### src/rtl/irq_controller.sv
// irq_controller: memory-mapped interrupt controller that funnels NSRC rising-edge
// sources onto one pulsed CPU interrupt line, holding off until software ACKs.
module irq_controller #(
  parameter int         NSRC      = 4,
  parameter logic [7:0] BASE      = 8'hF8,
  parameter int         PULSE_LEN = 2
) (
  input  logic            clk,
  input  logic            reset,
  input  logic [NSRC-1:0] irq_src,
  input  logic [7:0]      uaddr,
  input  logic [7:0]      udata_in,
  input  logic            rw,
  output logic [7:0]      rdata,
  output logic            rsel,
  output logic            interrupt
);

  localparam int CW = $clog2(PULSE_LEN + 1);

  typedef enum logic [1:0] {IDLE, ASSERT, WAIT_ACK} state_t;

  state_t          state;
  logic [NSRC-1:0] prev;
  logic [NSRC-1:0] pend;
  logic [NSRC-1:0] mask;
  logic            en;
  logic            vec_active;
  logic [2:0]      vec_idx;
  logic [CW-1:0]   cnt;

  logic            hit;
  logic            wr_pend;
  logic            wr_mask;
  logic            wr_ctrl;
  logic            en_next;
  logic            ack;
  logic [NSRC-1:0] edges;
  logic [NSRC-1:0] req;
  logic [NSRC-1:0] pend_clr;
  logic [2:0]      winner;
  logic            unused_ok;

  assign hit       = (uaddr[7:2] == BASE[7:2]);
  assign wr_pend   = rw && hit && (uaddr[1:0] == 2'd0);
  assign wr_mask   = rw && hit && (uaddr[1:0] == 2'd1);
  assign wr_ctrl   = rw && hit && (uaddr[1:0] == 2'd3);
  assign en_next   = wr_ctrl ? udata_in[0] : en;
  assign ack       = wr_ctrl && udata_in[1];
  assign edges     = irq_src & ~prev;
  assign req       = pend & mask;
  assign rsel      = hit && !rw;
  assign unused_ok = ^udata_in;

  // Software W1C plus the ACK of the vectored source; new edges override both.
  always_comb begin
    pend_clr = '0;
    if (wr_pend)
      pend_clr = udata_in[NSRC-1:0];
    if (state == WAIT_ACK && en_next && ack)
      pend_clr = pend_clr | (NSRC'(1) << vec_idx);
  end

  always_comb begin
    winner = '0;
    for (int i = NSRC - 1; i >= 0; i--)
      if (req[i])
        winner = 3'(i);
  end

  always_comb begin
    rdata = '0;
    if (hit) begin
      case (uaddr[1:0])
        2'd0:    rdata[NSRC-1:0] = pend;
        2'd1:    rdata[NSRC-1:0] = mask;
        2'd2:    rdata = {vec_active, 4'b0000, vec_idx};
        default: rdata = {7'b0000000, en};
      endcase
    end
  end

  // prev tracks the sources even in reset so a held-high line is not seen as an edge.
  always_ff @(posedge clk) begin
    prev <= irq_src;
    if (reset) begin
      state      <= IDLE;
      pend       <= '0;
      mask       <= '0;
      en         <= 1'b0;
      vec_active <= 1'b0;
      vec_idx    <= '0;
      cnt        <= '0;
      interrupt  <= 1'b0;
    end else begin
      pend <= (pend & ~pend_clr) | edges;
      if (wr_mask)
        mask <= udata_in[NSRC-1:0];
      if (wr_ctrl)
        en <= udata_in[0];

      case (state)
        IDLE: begin
          if (en && |req) begin
            state      <= ASSERT;
            vec_idx    <= winner;
            vec_active <= 1'b1;
            cnt        <= CW'(PULSE_LEN);
            interrupt  <= 1'b1;
          end
        end
        ASSERT: begin
          if (!en_next) begin
            state      <= IDLE;
            vec_active <= 1'b0;
            interrupt  <= 1'b0;
            cnt        <= '0;
          end else if (cnt <= CW'(1)) begin
            state     <= WAIT_ACK;
            interrupt <= 1'b0;
            cnt       <= '0;
          end else begin
            cnt <= cnt - 1'b1;
          end
        end
        WAIT_ACK: begin
          if (!en_next || ack) begin
            state      <= IDLE;
            vec_active <= 1'b0;
          end
        end
        default: begin
          state     <= IDLE;
          interrupt <= 1'b0;
        end
      endcase
    end
  end

endmodule

### config.mk
export PLATFORM = asap7
export DESIGN_NAME = irq_controller
export DESIGN_NICKNAME = d
export VERILOG_FILES = /design/src/rtl/irq_controller.sv
export SDC_FILE = /design/constraint.sdc
export NUM_CORES = 1
export LEC_CHECK = 0
export BUFFER_PORTS_ARGS = -buffer_cell BUFx2_ASAP7_75t_R
export CAP_MARGIN = 20
export CORE_MARGIN = 1.2
export CORE_UTILIZATION = 40
export CORNER = TC
export DETAILED_ROUTE_END_ITERATION = 10
export PLACE_DENSITY = 0.76
export SKIP_CTS_REPAIR_TIMING = 1
export SLEW_MARGIN = 10
export SYNTH_ARGS = -nofsm -noshare
export SYNTH_HDL_FRONTEND = slang
export SYNTH_SLANG_ARGS = --single-unit
### constraint.sdc
# times in ps, capacitances in fF
create_clock -name clk -period 215 [get_ports clk]
set_clock_uncertainty 20 [all_clocks]
set_input_delay 21.5 -clock clk [delete_from_list [all_inputs] [get_ports clk]]
set_output_delay 21.5 -clock clk [all_outputs]
set_load 5 [all_outputs]
==> results.md, run 1 <==
* Final Setup Violations at 13
* Slew @ Worst Pin at 75.8 ps
* Clock latency on the worst-skew pair at 48 ps
* FF+latch count, synth at 21
* FF-to-FF setup slack at -22 ps
* Netlist Area Pre-Place at 17.5 sq um
* Net Switching at 0.0557 mW
* DRC Markers at 0
* Combinational share of power at 17.1%
* Number of I/O port buffers at 25
* Mapped Avg Cell Area at 0.125 sq um
* Seq pwr share at 51.9%
* Pint at ~0.17 mW
* PnR worst setup slack at -46.6 ps
* Core Region at a little over 40 sq um
* Post-layout util at around two thirds
* Xor/xnor share of the synthesized area at 0.915%
* Final instance area at about 27 sq um
* Sequential cell area fraction in the yosys report at 34.9%
* RSZ-0062 raised after global routing: true
* Primary FF master, synth: DFFHQNx1
* Hold Path Class: in2reg
* DP Worst Slack at -34.8 ps
* Largest net degree at the start of global routing at 13
* Final Hold Vio Count at 0
* DR WL/cell at 1.61 um
* Area growth syn-to-layout at 52.2%
* Global-route usage over all layers at 6.19%
* Critical path launch point type: register
* Share of layout cells above drive strength 1 at 62.2%
* DR vias/cell at 6.02
* Largest family of logic cells by synthesized area: compound AO/OA/AOI/OAI gates
* Antenna diode instance count at 0
* Sum Neg Setup Slack at -255 ps
* Number of sinks on the clock net at 21
* Placer Congestion at 0.513
* Post-synthesis simple-gate area fraction at 26.3%
* Die X at 9.02 um
* Switching share of power at 24.6%
* Max-slew violation total from the final report at 0
* Die area at 81.3 sq um
* I/O Pins at 33
* Root buf cell: BUFx2
* Clock share of power at 31.0%
* Final worst path period share at 122%
* Max-cap violations at 0
* Worst hold slack at between 1.5 and 2 ps
* Status: finished, violations left
* DRT Pass-1 Iters at 2
* Area post-placement at 23.0 sq um
* Failing checks: setup timing
* WS Path Type: reg2out
* Fin nets at 249
* Die height at roughly 9 um
* Leakage at 29.1 nW
* Async SR Flop Fraction at 0%
* Required time worst endpoint at 174 ps
* DR vias at 1632
* Max Freq at 3.82 GHz
* Pwr Density at between 8000 and 9000 mW/mm^2
* Row cnt at 23
* Pwr Total at approximately 0.23 mW
* Max VDD drop at 3310 uV
* DP Wirelength at 311 um
* Compound-Gate Fraction of Synth Area at 29.2%
* ANT nets after route at 0
* Clock buffer depth at 2
* Final cell count without fillers at 271
* Placed Cells at 235
* Normalized max-slew margin at 76.3%
* Cts bufs inserted at 3
* Crit path max fanout at 3
* Critical Path AT at 220 ps
* Setup crit end kind: primary output
* CTS tree: done
* Drt total wl at 436 um
* Synth Instances at 140
* Clock transition at path regs at about 37 ps
* Starting DRT DRC Count at 14
* Crit path time final at 262 ps
* Yosys cell types at 30
* Total congestion overflow at 0
* Warnings from Yosys at 1
* First-pass GRT wire length at 630 um
* Vias in the first global route at approximately 1500
* H-tree Lvls at 1
* Adder-cell area share of the yosys netlist at 0%
* Initial Util at 43.2%
placed cells by master (no fill, tap or decap), drive strengths merged:
cell and instances:
OR4 1, XNOR2 1, AND4 7, NAND3 1, AND5 3, AO22 2, INV 21, OA22 2
AO21 7, AOI21 4, DFFHQN 21, OR3 1, OAI21 1, BUF 90, OA21 5, AOI211 3
AND3 4, AO32 2, AO221 3, AND2 11, NAND2 13, TIELO 3, OA211 14, OR2 2
NOR2 3
worst paths after layout:
kind                            depth (start not counted)         from   endpoint
worst max register to register                          5      mask[0]  interrupt
worst min-delay path                                    4  udata_in[3]    pend[3]
worst min register to register                          2      prev[0]    pend[0]
worst max-delay path                                    5      pend[0]   rdata[0]
cells by family (layout without fill, tap and decap cells):
logic type | count (synthesis) | after routing
and+or+nand+nor | 46 | 46
AOI/OAI and AO/OA | 43 | 43
buffers and inverters | 28 | 111
DFF | 21 | 21
other | 1 | 3
xor gates and xnor gates | 1 | 1
metal layers:
layer	part of all wire (%)	global-route usage [%]	routed length, um
M6	0	0	0
M5	5.7	3.13	25
M3	54	13.0	234
M4	5.5	2.07	24
M2	35	12.0	151
M7	0	0	0
area by class of cell:
class / count / area, sq um
clock buffers: 4 / 0.423
fillers: 230 / 13.9
inverters: 21 / 0.977
multi-input cells: 90 / 10.4
flip-flops and latches: 21 / 6.12
well taps: 46 / 1.34
tie cells: 3 / 0.131
repair buffers: 86 / 7.23
power groups by stage:
stage	logic (mW)	clock network [mW]	registers (mW)
detailed placement	0.0300	0	0.123
global route	0.0406	0.0733	0.118
global placement	0.0296	0	0.123
floorplan	0.0165	0	0.123
finish	0.0388	0.0703	0.118
CTS	0.0301	0.0701	0.118
registers in the layout, indices dropped and copies added, names as in the netlist:
| signal | count |
|---|---|
| en | 1 |
| cnt | 2 |
| pend | 4 |
| prev | 4 |
| vec_active | 1 |
| vec_idx | 2 |
| interrupt | 1 |
| mask | 4 |
| state | 2 |
worst max-delay path: stages (launching register included):
cell      delay [ps]
DFFHQNx1          61
BUFx3             23
NAND2x1            8
OA211x2           35
OA21x2            25
BUFx6f            19
cell usage after synthesis (4+ instances only):
cell | count | area share [%]
INVx1 | 21 | 5.2
AND3x1 | 4 | 2.0
AND4x1 | 4 | 2.3
AND2x2 | 11 | 5.5
OA21x2 | 5 | 2.9
AO21x1 | 7 | 3.5
AOI21x1 | 4 | 2.7
BUFx2 | 5 | 2.1
OA211x2 | 14 | 9.3
DFFHQNx1 | 21 | 35
NAND2x1 | 13 | 6.5
Power figures use the tool's default switching activity.
==> run 2, diff against run 1 <==
--- a/config.mk
+++ b/config.mk
@@ -13,3 +13,3 @@
 export DETAILED_ROUTE_END_ITERATION = 10
-export PLACE_DENSITY = 0.76
+export PLACE_DENSITY = 0.74
 export SKIP_CTS_REPAIR_TIMING = 1
==> constraint.sdc (replaced) <==
# times in ps, capacitances in fF
create_clock -name clk -period 243 [get_ports clk]
set_clock_uncertainty 20 [all_clocks]
set_input_delay 48.6 -clock clk [delete_from_list [all_inputs] [get_ports clk]]
set_output_delay 48.6 -clock clk [all_outputs]
set_load 5 [all_outputs]
==> results.md, run 2 (synthesized netlist as in run 1, its figures left out) <==
* Status: finished, violations left
* Failing checks: setup timing
* Placer Congestion at 0.517 (+0.86%)
* WL M4 at 29 um (+21%)
* Root buf cell: BUFx2
* Core Region at 40.6 sq um (unchanged)
* Worst hold slack at 8.71 ps (+6.87 ps)
* Setup crit end kind: primary output
* Starting DRT DRC Count at 18 (+4)
* Die area at 81.3 sq um (unchanged)
* First-pass GRT wire length at 603 um (-4.3%)
* Drt total wl at 392 um (-10%)
* Final instance area at 24.8 sq um (-6.9%)
* M3 Track Usage GR at 13.0% (+0.040 points)
* Ordered list of cells on the worst path: BUFx3, NAND2x1, OA211x2, OA21x2, BUFx6f
* Final Setup Violations at 6 (-7)
* DR vias at 1509 (-7.5%)
* Slowest cell on crit path: DFFHQNx1
* I/O Pins at 33 (unchanged)
* Hold Path Class: in2reg
* Busiest layer in global routing: M3
* Switching share of power at 24.6% (about the same)
* Normalized max-slew margin at 77.1% (+0.80 points)
* Seq pwr share at 52.6% (+0.7 points)
* Share of layout cells above drive strength 1 at 56.0% (-6.2 points)
* Die X at 9.02 um (unchanged)
* Net Switching at 0.0487 mW (-13%)
* Crit path time final at between 200 and 300 ps
* Wl on M2 at 137 um (-9.3%)
* Post-layout util at 61.2% (-4.5 points)
* Clock buffer depth at 2 (unchanged)
* CTS tree: done
* Antenna diode instance count at 0 (unchanged)
* Clock transition at path regs at 39 ps (about the same)
* Pwr Total at 0.198 mW (-13%)
* Max stage delay on crit path at 62 ps (about the same)
* Die height at 9.02 um (unchanged)
* Largest net degree at the start of global routing at 13 (unchanged)
* DRC Markers at 0 (unchanged)
* Max VDD drop at 3340 uV (+0.82%)
* DR WL/cell at 1.59 um (-0.95%)
* Row cnt at 23 (unchanged)
* Max-slew violation total from the final report at 0 (unchanged)
* Number of sinks on the clock net at 21 (unchanged)
* RSZ-0062 raised after global routing: true
* Fillers at 230 (unchanged)
* Vias in the first global route at 1436 (-3.8%)
* DRT Pass-1 Iters at 3 (+1)
* Final worst path period share at 119%
* Grt M4 use at 2.23% (+0.16 points)
* PnR worst setup slack at -46.8 ps (-0.146 ps)
* H-tree Lvls at 1 (unchanged)
* DP Wirelength at 310 um (about the same)
* Cts bufs inserted at 3 (unchanged)
* Most frequent cells in the layout: BUFx2, BUFx3, DFFHQNx1
* Final Hold Vio Count at 0 (unchanged)
* WS Path Type: reg2out
* Leakage at 26.5 nW (-9.0%)
* Pint at 0.150 mW (-13%)
* Total congestion overflow at 0 (unchanged)
* Placed Cells at 227 (-3.4%)
* Critical path launch point type: register
* Top Registers: mask x4, pend x4, prev x4
* Most common cell after layout, fill and taps aside: BUFx2
* Slew @ Worst Pin at 73.3 ps (-2.55 ps)
* Crit path max fanout at 3 (unchanged)
* Global-route usage over all layers at 5.87% (-0.32 points)
* M2 GRT Util at 11.0% (-1.0 points)
* Area post-placement at 22.3 sq um (-2.7%)
* Number of I/O port buffers at 25 (unchanged)
* Final cell count without fillers at 246 (-9.2%)
* Area growth syn-to-layout at 41.7%
* Max Freq at 3.45 GHz
* Initial Util at 43.2% (unchanged)
* DR vias/cell at 6.13 (+1.9%)
* Clock latency on the worst-skew pair at 49 ps (about the same)
* Pwr Density at 7990 mW/mm^2 (-6.1%)
* Max-cap violations at 0 (unchanged)
* Combinational share of power at 16.0% (-1.1 points)
* Fin nets at 224 (-10%)
* Clock share of power at 31.5% (+0.5 points)
* Critical Path AT at 221 ps (about the same)
* Detail Route M3 WL at 204 um (-13%)
* ANT nets after route at 0 (unchanged)
* Required time worst endpoint at 174 ps (about the same)
-- run 2: cell count changes in the layout (fill, tap and decap cells not counted), moves of 2 or more --
cell / previous run / this run
INVx3: 0 / 2
INVx2: 4 / 1
BUFx3: 36 / 27
BUFx2: 47 / 28
BUFx6f: 6 / 8
-- run 2: path summary, 6_finish.rpt --
path | startpoint | slack (ps) | endpoint | cells past startpoint
max | pend[0] | -47 | rdata[0] | 5
min | udata_in[2] | 9 | mask[2] | 2
max reg2reg | pend[1] | 1 | vec_idx[1] | 5
min reg2reg | prev[1] | 37 | pend[1] | 2
-- run 2: layout make-up --
cell class | count | area [sq um] | area share [%]
tie | 3 | 0.131 | 0.528
clock buffer | 4 | 0.423 | 1.70
multi-input combinational | 90 | 10.2 | 41.1
inverter | 21 | 0.991 | 3.99
sequential | 21 | 6.12 | 24.7
timing repair buffer | 61 | 5.61 | 22.6
tap | 46 | 1.34 | 5.40
-- run 2: power by group through the flow --
stage	registers, mW	clock network [mW]	logic (mW)
after detailed placement	0.109	0	0.0258
after floorplan	0.109	0	0.0148
after global placement	0.109	0	0.0253
final	0.104	0.0624	0.0317
after global routing	0.104	0.0657	0.0332
after CTS	0.104	0.0624	0.0258
-- run 2: through the flow --
| step | setup slack (ps) | setup TNS (ps) |
|---|---|---|
| after global placement | -33.7 | -403 |
| after global routing | -54.2 | -196 |
| after CTS | -53.2 | -201 |
| after detailed placement | -34.8 | -438 |
| after floorplan | -15.7 | -54.5 |
| final | -46.8 | -139 |
-- run 2: worst max-delay path: cells and delay by family, from the launching register on --
kind	cells	cell delay [ps]
and+or+nand+nor	1	8
buffers and inverters	2	43
DFF	1	62
AOI/OAI and AO/OA	2	59
-- run 2: routing by layer --
metal	up-vias	part of all wire (%)
M1	613	-
M2	801	35
M3	72	52
M4	23	7.4
M5	0	5.1
M6	0	0
M7	-	0
==> run 3, diff against run 2 <==
- ABC_AREA: unset -> 1
- PLACE_DENSITY: 0.74 -> 0.73
==> results.md, run 3 <==
* Max VDD drop at 1880 uV (-44%)
* DRT Pass-1 Iters at 2 (-1)
* Synth top area cells: DFFHQNx1, NAND2x1, AOI21x1
* Hold Startpoint: reset
* Top cells by count, synth: INVx1, DFFHQNx1, NAND2x1
* WL M4 at 25 um (-14%)
* RSZ-0062 raised after global routing: true
* Top Registers: mask x4, pend x4, prev x4
* Fin nets at 236 (+5.4%)
* Combinational share of power at 15.2% (-0.8 points)
* Switching share of power at 25.7% (+1.1 points)
* Warnings from Yosys at 1 (unchanged)
* Required time worst endpoint at 174 ps (about the same)
* Starting DRT DRC Count at 16 (-2)
* Pwr Density at 8000 mW/mm^2 (+0.16%)
* Slew @ Worst Pin at 66.7 ps (-6.56 ps)
* Reg2reg end: state[1]
* DP Worst Slack at -31.3 ps (+3.53 ps)
* Synth Instances at 153 (+9.3%)
* Total congestion overflow at 0 (unchanged)
* Max Freq at 3.56 GHz (+3.1%)
* Hold Path Stages at 2 (unchanged)
* Xor/xnor share of the synthesized area at 0% (-0.92 points)
* Failing checks: setup timing
* Die height at 9.13 um (+1.3%)
* Vias in the first global route at 1381 (-3.8%)
* Most frequent cells in the layout: BUFx2, INVx1, BUFx3
* Adder-cell area share of the yosys netlist at 0% (unchanged)
* DR vias/cell at 5.55 (-9.5%)
* Post-synthesis simple-gate area fraction at 27.7% (+1.4 points)
* Cts bufs inserted at 3 (unchanged)
* Wl on M2 at 137 um (unchanged)
* Clock share of power at 32.1% (+0.6 points)
* Sequential cell area fraction in the yosys report at 33.8% (-1.2 points)
* Setup crit end kind: primary output
* Reg2Reg Depth at 9 (+4)
* Mapped Avg Cell Area at 0.119 sq um (-5.3%)
* Die area at 83.4 sq um (+2.5%)
* PnR worst setup slack at -38.1 ps (+8.66 ps)
* Number of sinks on the clock net at 21 (unchanged)
* Hold EP: pend[0]
* Number of I/O port buffers at 25 (unchanged)
* Critical Path AT at 213 ps (-9 ps)
* Primary FF master, synth: DFFHQNx1
* Crit path time final at 281 ps (-8.66 ps)
* First-pass GRT wire length at 597 um (-1.0%)
* DP Wirelength at 301 um (-2.9%)
* Fillers at 218 (-5.2%)
* Largest net degree at the start of global routing at 13 (unchanged)
* Clock transition at path regs at 39 ps (about the same)
* Leakage at 25.2 nW (-5.0%)
* Drt total wl at 353 um (-9.9%)
* Max-cap violations at 0 (unchanged)
* Hold Path Class: in2reg
* Row cnt at 24 (+4.3%)
* Clock buffer depth at 2 (unchanged)
* Max-slew violation total from the final report at 0 (unchanged)
* Most common cell after layout, fill and taps aside: BUFx2
* ANT nets after route at 0 (unchanged)
* Core Region at 43.0 sq um (+6.1%)
* Detail Route M3 WL at 178 um (-13%)
* Clock latency on the worst-skew pair at 49 ps (about the same)
* Yosys top cell area share at 33.8% (-1.2 points)
* Antenna diode instance count at 0 (unchanged)
* Critical path launch point type: register
* Final cell count without fillers at 260 (+5.7%)
* WS Path Type: reg2out
* Placer Congestion at 0.525 (+1.5%)
* Sum Neg Setup Slack at -158 ps (-19.0 ps)
* Yosys cell types at 26 (-13%)
* Compound-Gate Fraction of Synth Area at 28.9% (-0.26 points)
* Die X at 9.13 um (+1.3%)
* I/O Pins at 33 (unchanged)
* Reg-to-reg startpoint: pend[3]
* Initial Util at 42.1% (-1.0 points)
* Normalized max-slew margin at 79.2% (+2.0 points)
* Area growth syn-to-layout at 36.2%
* Net Switching at 0.0507 mW (+4.2%)
* DR vias at 1444 (-4.3%)
* FF-to-FF setup slack at -23 ps (-24 ps)
* FF+latch count, synth at 21 (unchanged)
* H-tree Lvls at 1 (unchanged)
* Netlist Area Pre-Place at 18.1 sq um (+3.5%)
* Crit path max fanout at 2 (-1)
* Pwr Total at 0.198 mW (-0.37%)
* Final instance area at 24.7 sq um (-0.53%)
* Status: finished, violations left
* Async SR Flop Fraction at 0% (unchanged)
* Final Hold Vio Count at 0 (unchanged)
* DR WL/cell at 1.36 um (-15%)
* Area post-placement at 23.0 sq um (+2.9%)
* Root buf cell: BUFx2
* Largest family of logic cells by synthesized area: compound AO/OA/AOI/OAI gates
* Pint at 0.147 mW (-1.8%)
* DRC Markers at 0 (unchanged)
* Final worst path period share at 116% (-3.6 points)
* Most frequent cell after synthesis: INVx1
* Share of layout cells above drive strength 1 at 44.8% (-11 points)
* Seq pwr share at 52.7% (about the same)
* Top Metal Used: M5
* Area leader, netlist: DFFHQNx1
* Global-route usage over all layers at 5.31% (-0.56 points)
* Placed Cells at 244 (+7.5%)
* CTS tree: done
* Final Setup Violations at 9 (+3)
==> run 3: cell count changes after synthesis, moves of 6 or more <==
cell     change
AOI21x1      +9
INVx1        +9
OAI21x1      +9
OA211x2      -8
AND2x2       -6
NAND2x1      +6
==> run 3: worst max-delay path by stage <==
stage | from | end | slack (ps)
final | vec_idx[1] | rdata[1] | -38
after global routing | vec_idx[1] | rdata[1] | -44
after CTS | vec_idx[1] | rdata[1] | -42
after detailed placement | uaddr[5] | state[0] | -31
after global placement | uaddr[5] | state[0] | -27
after floorplan | uaddr[5] | state[0] | -2
==> run 3: power groups by stage <==
stage               Sequential (mW)  Combinational [mW]  Clock [mW]
detailed placement            0.109              0.0278           0
floorplan                     0.109              0.0162           0
global route                  0.104              0.0317      0.0667
global placement              0.109              0.0272           0
CTS                           0.104              0.0279      0.0632
finish                        0.104              0.0301      0.0634
==> run 3: per-layer routing <==
layer  vias up  GRT usage, %
M1         605             -
M2         756          11.2
M3          70          11.2
M4          13         0.951
M5           0          2.18
M6           0             0
M7           -             0
==> run 3: logic make-up after synthesis <==
group	Yosys count
other	1
AOI/OAI and AO/OA	46
and+or+nand+nor	50
buffers and inverters	35
DFF	21
==> run 3: stage by stage <==
| stage | hold WS, ps | utilization (%) |
|---|---|---|
| 5_1_grt | 6.16 | 57.4 |
| 6_report | 4.45 | 57.4 |
| 3_3_place_gp | 36.1 | 53.4 |
| 3_5_place_dp | 36.4 | 53.4 |
| 2_1_floorplan | 18.0 | - |
| 4_1_cts | -22.9 | 54.4 |
==> run 3: cell type report <==
type                       instances  area [sq um]  share of cell area, %
tie                                3         0.131                  0.531
inverter                          31          1.41                   5.73
sequential                        21          6.12                   24.8
tap                               48          1.40                   5.67
timing repair buffer              57          4.88                   19.8
multi-input combinational         96          10.3                   41.8
clock buffer                       4         0.423                   1.71
==> run 3: critical path: stages (launching register included) <==
cell	delay, ps
DFFHQNx1	64
OR3x1	33
OA21x2	18
OA21x2	17
NOR2x1	10
BUFx3	23
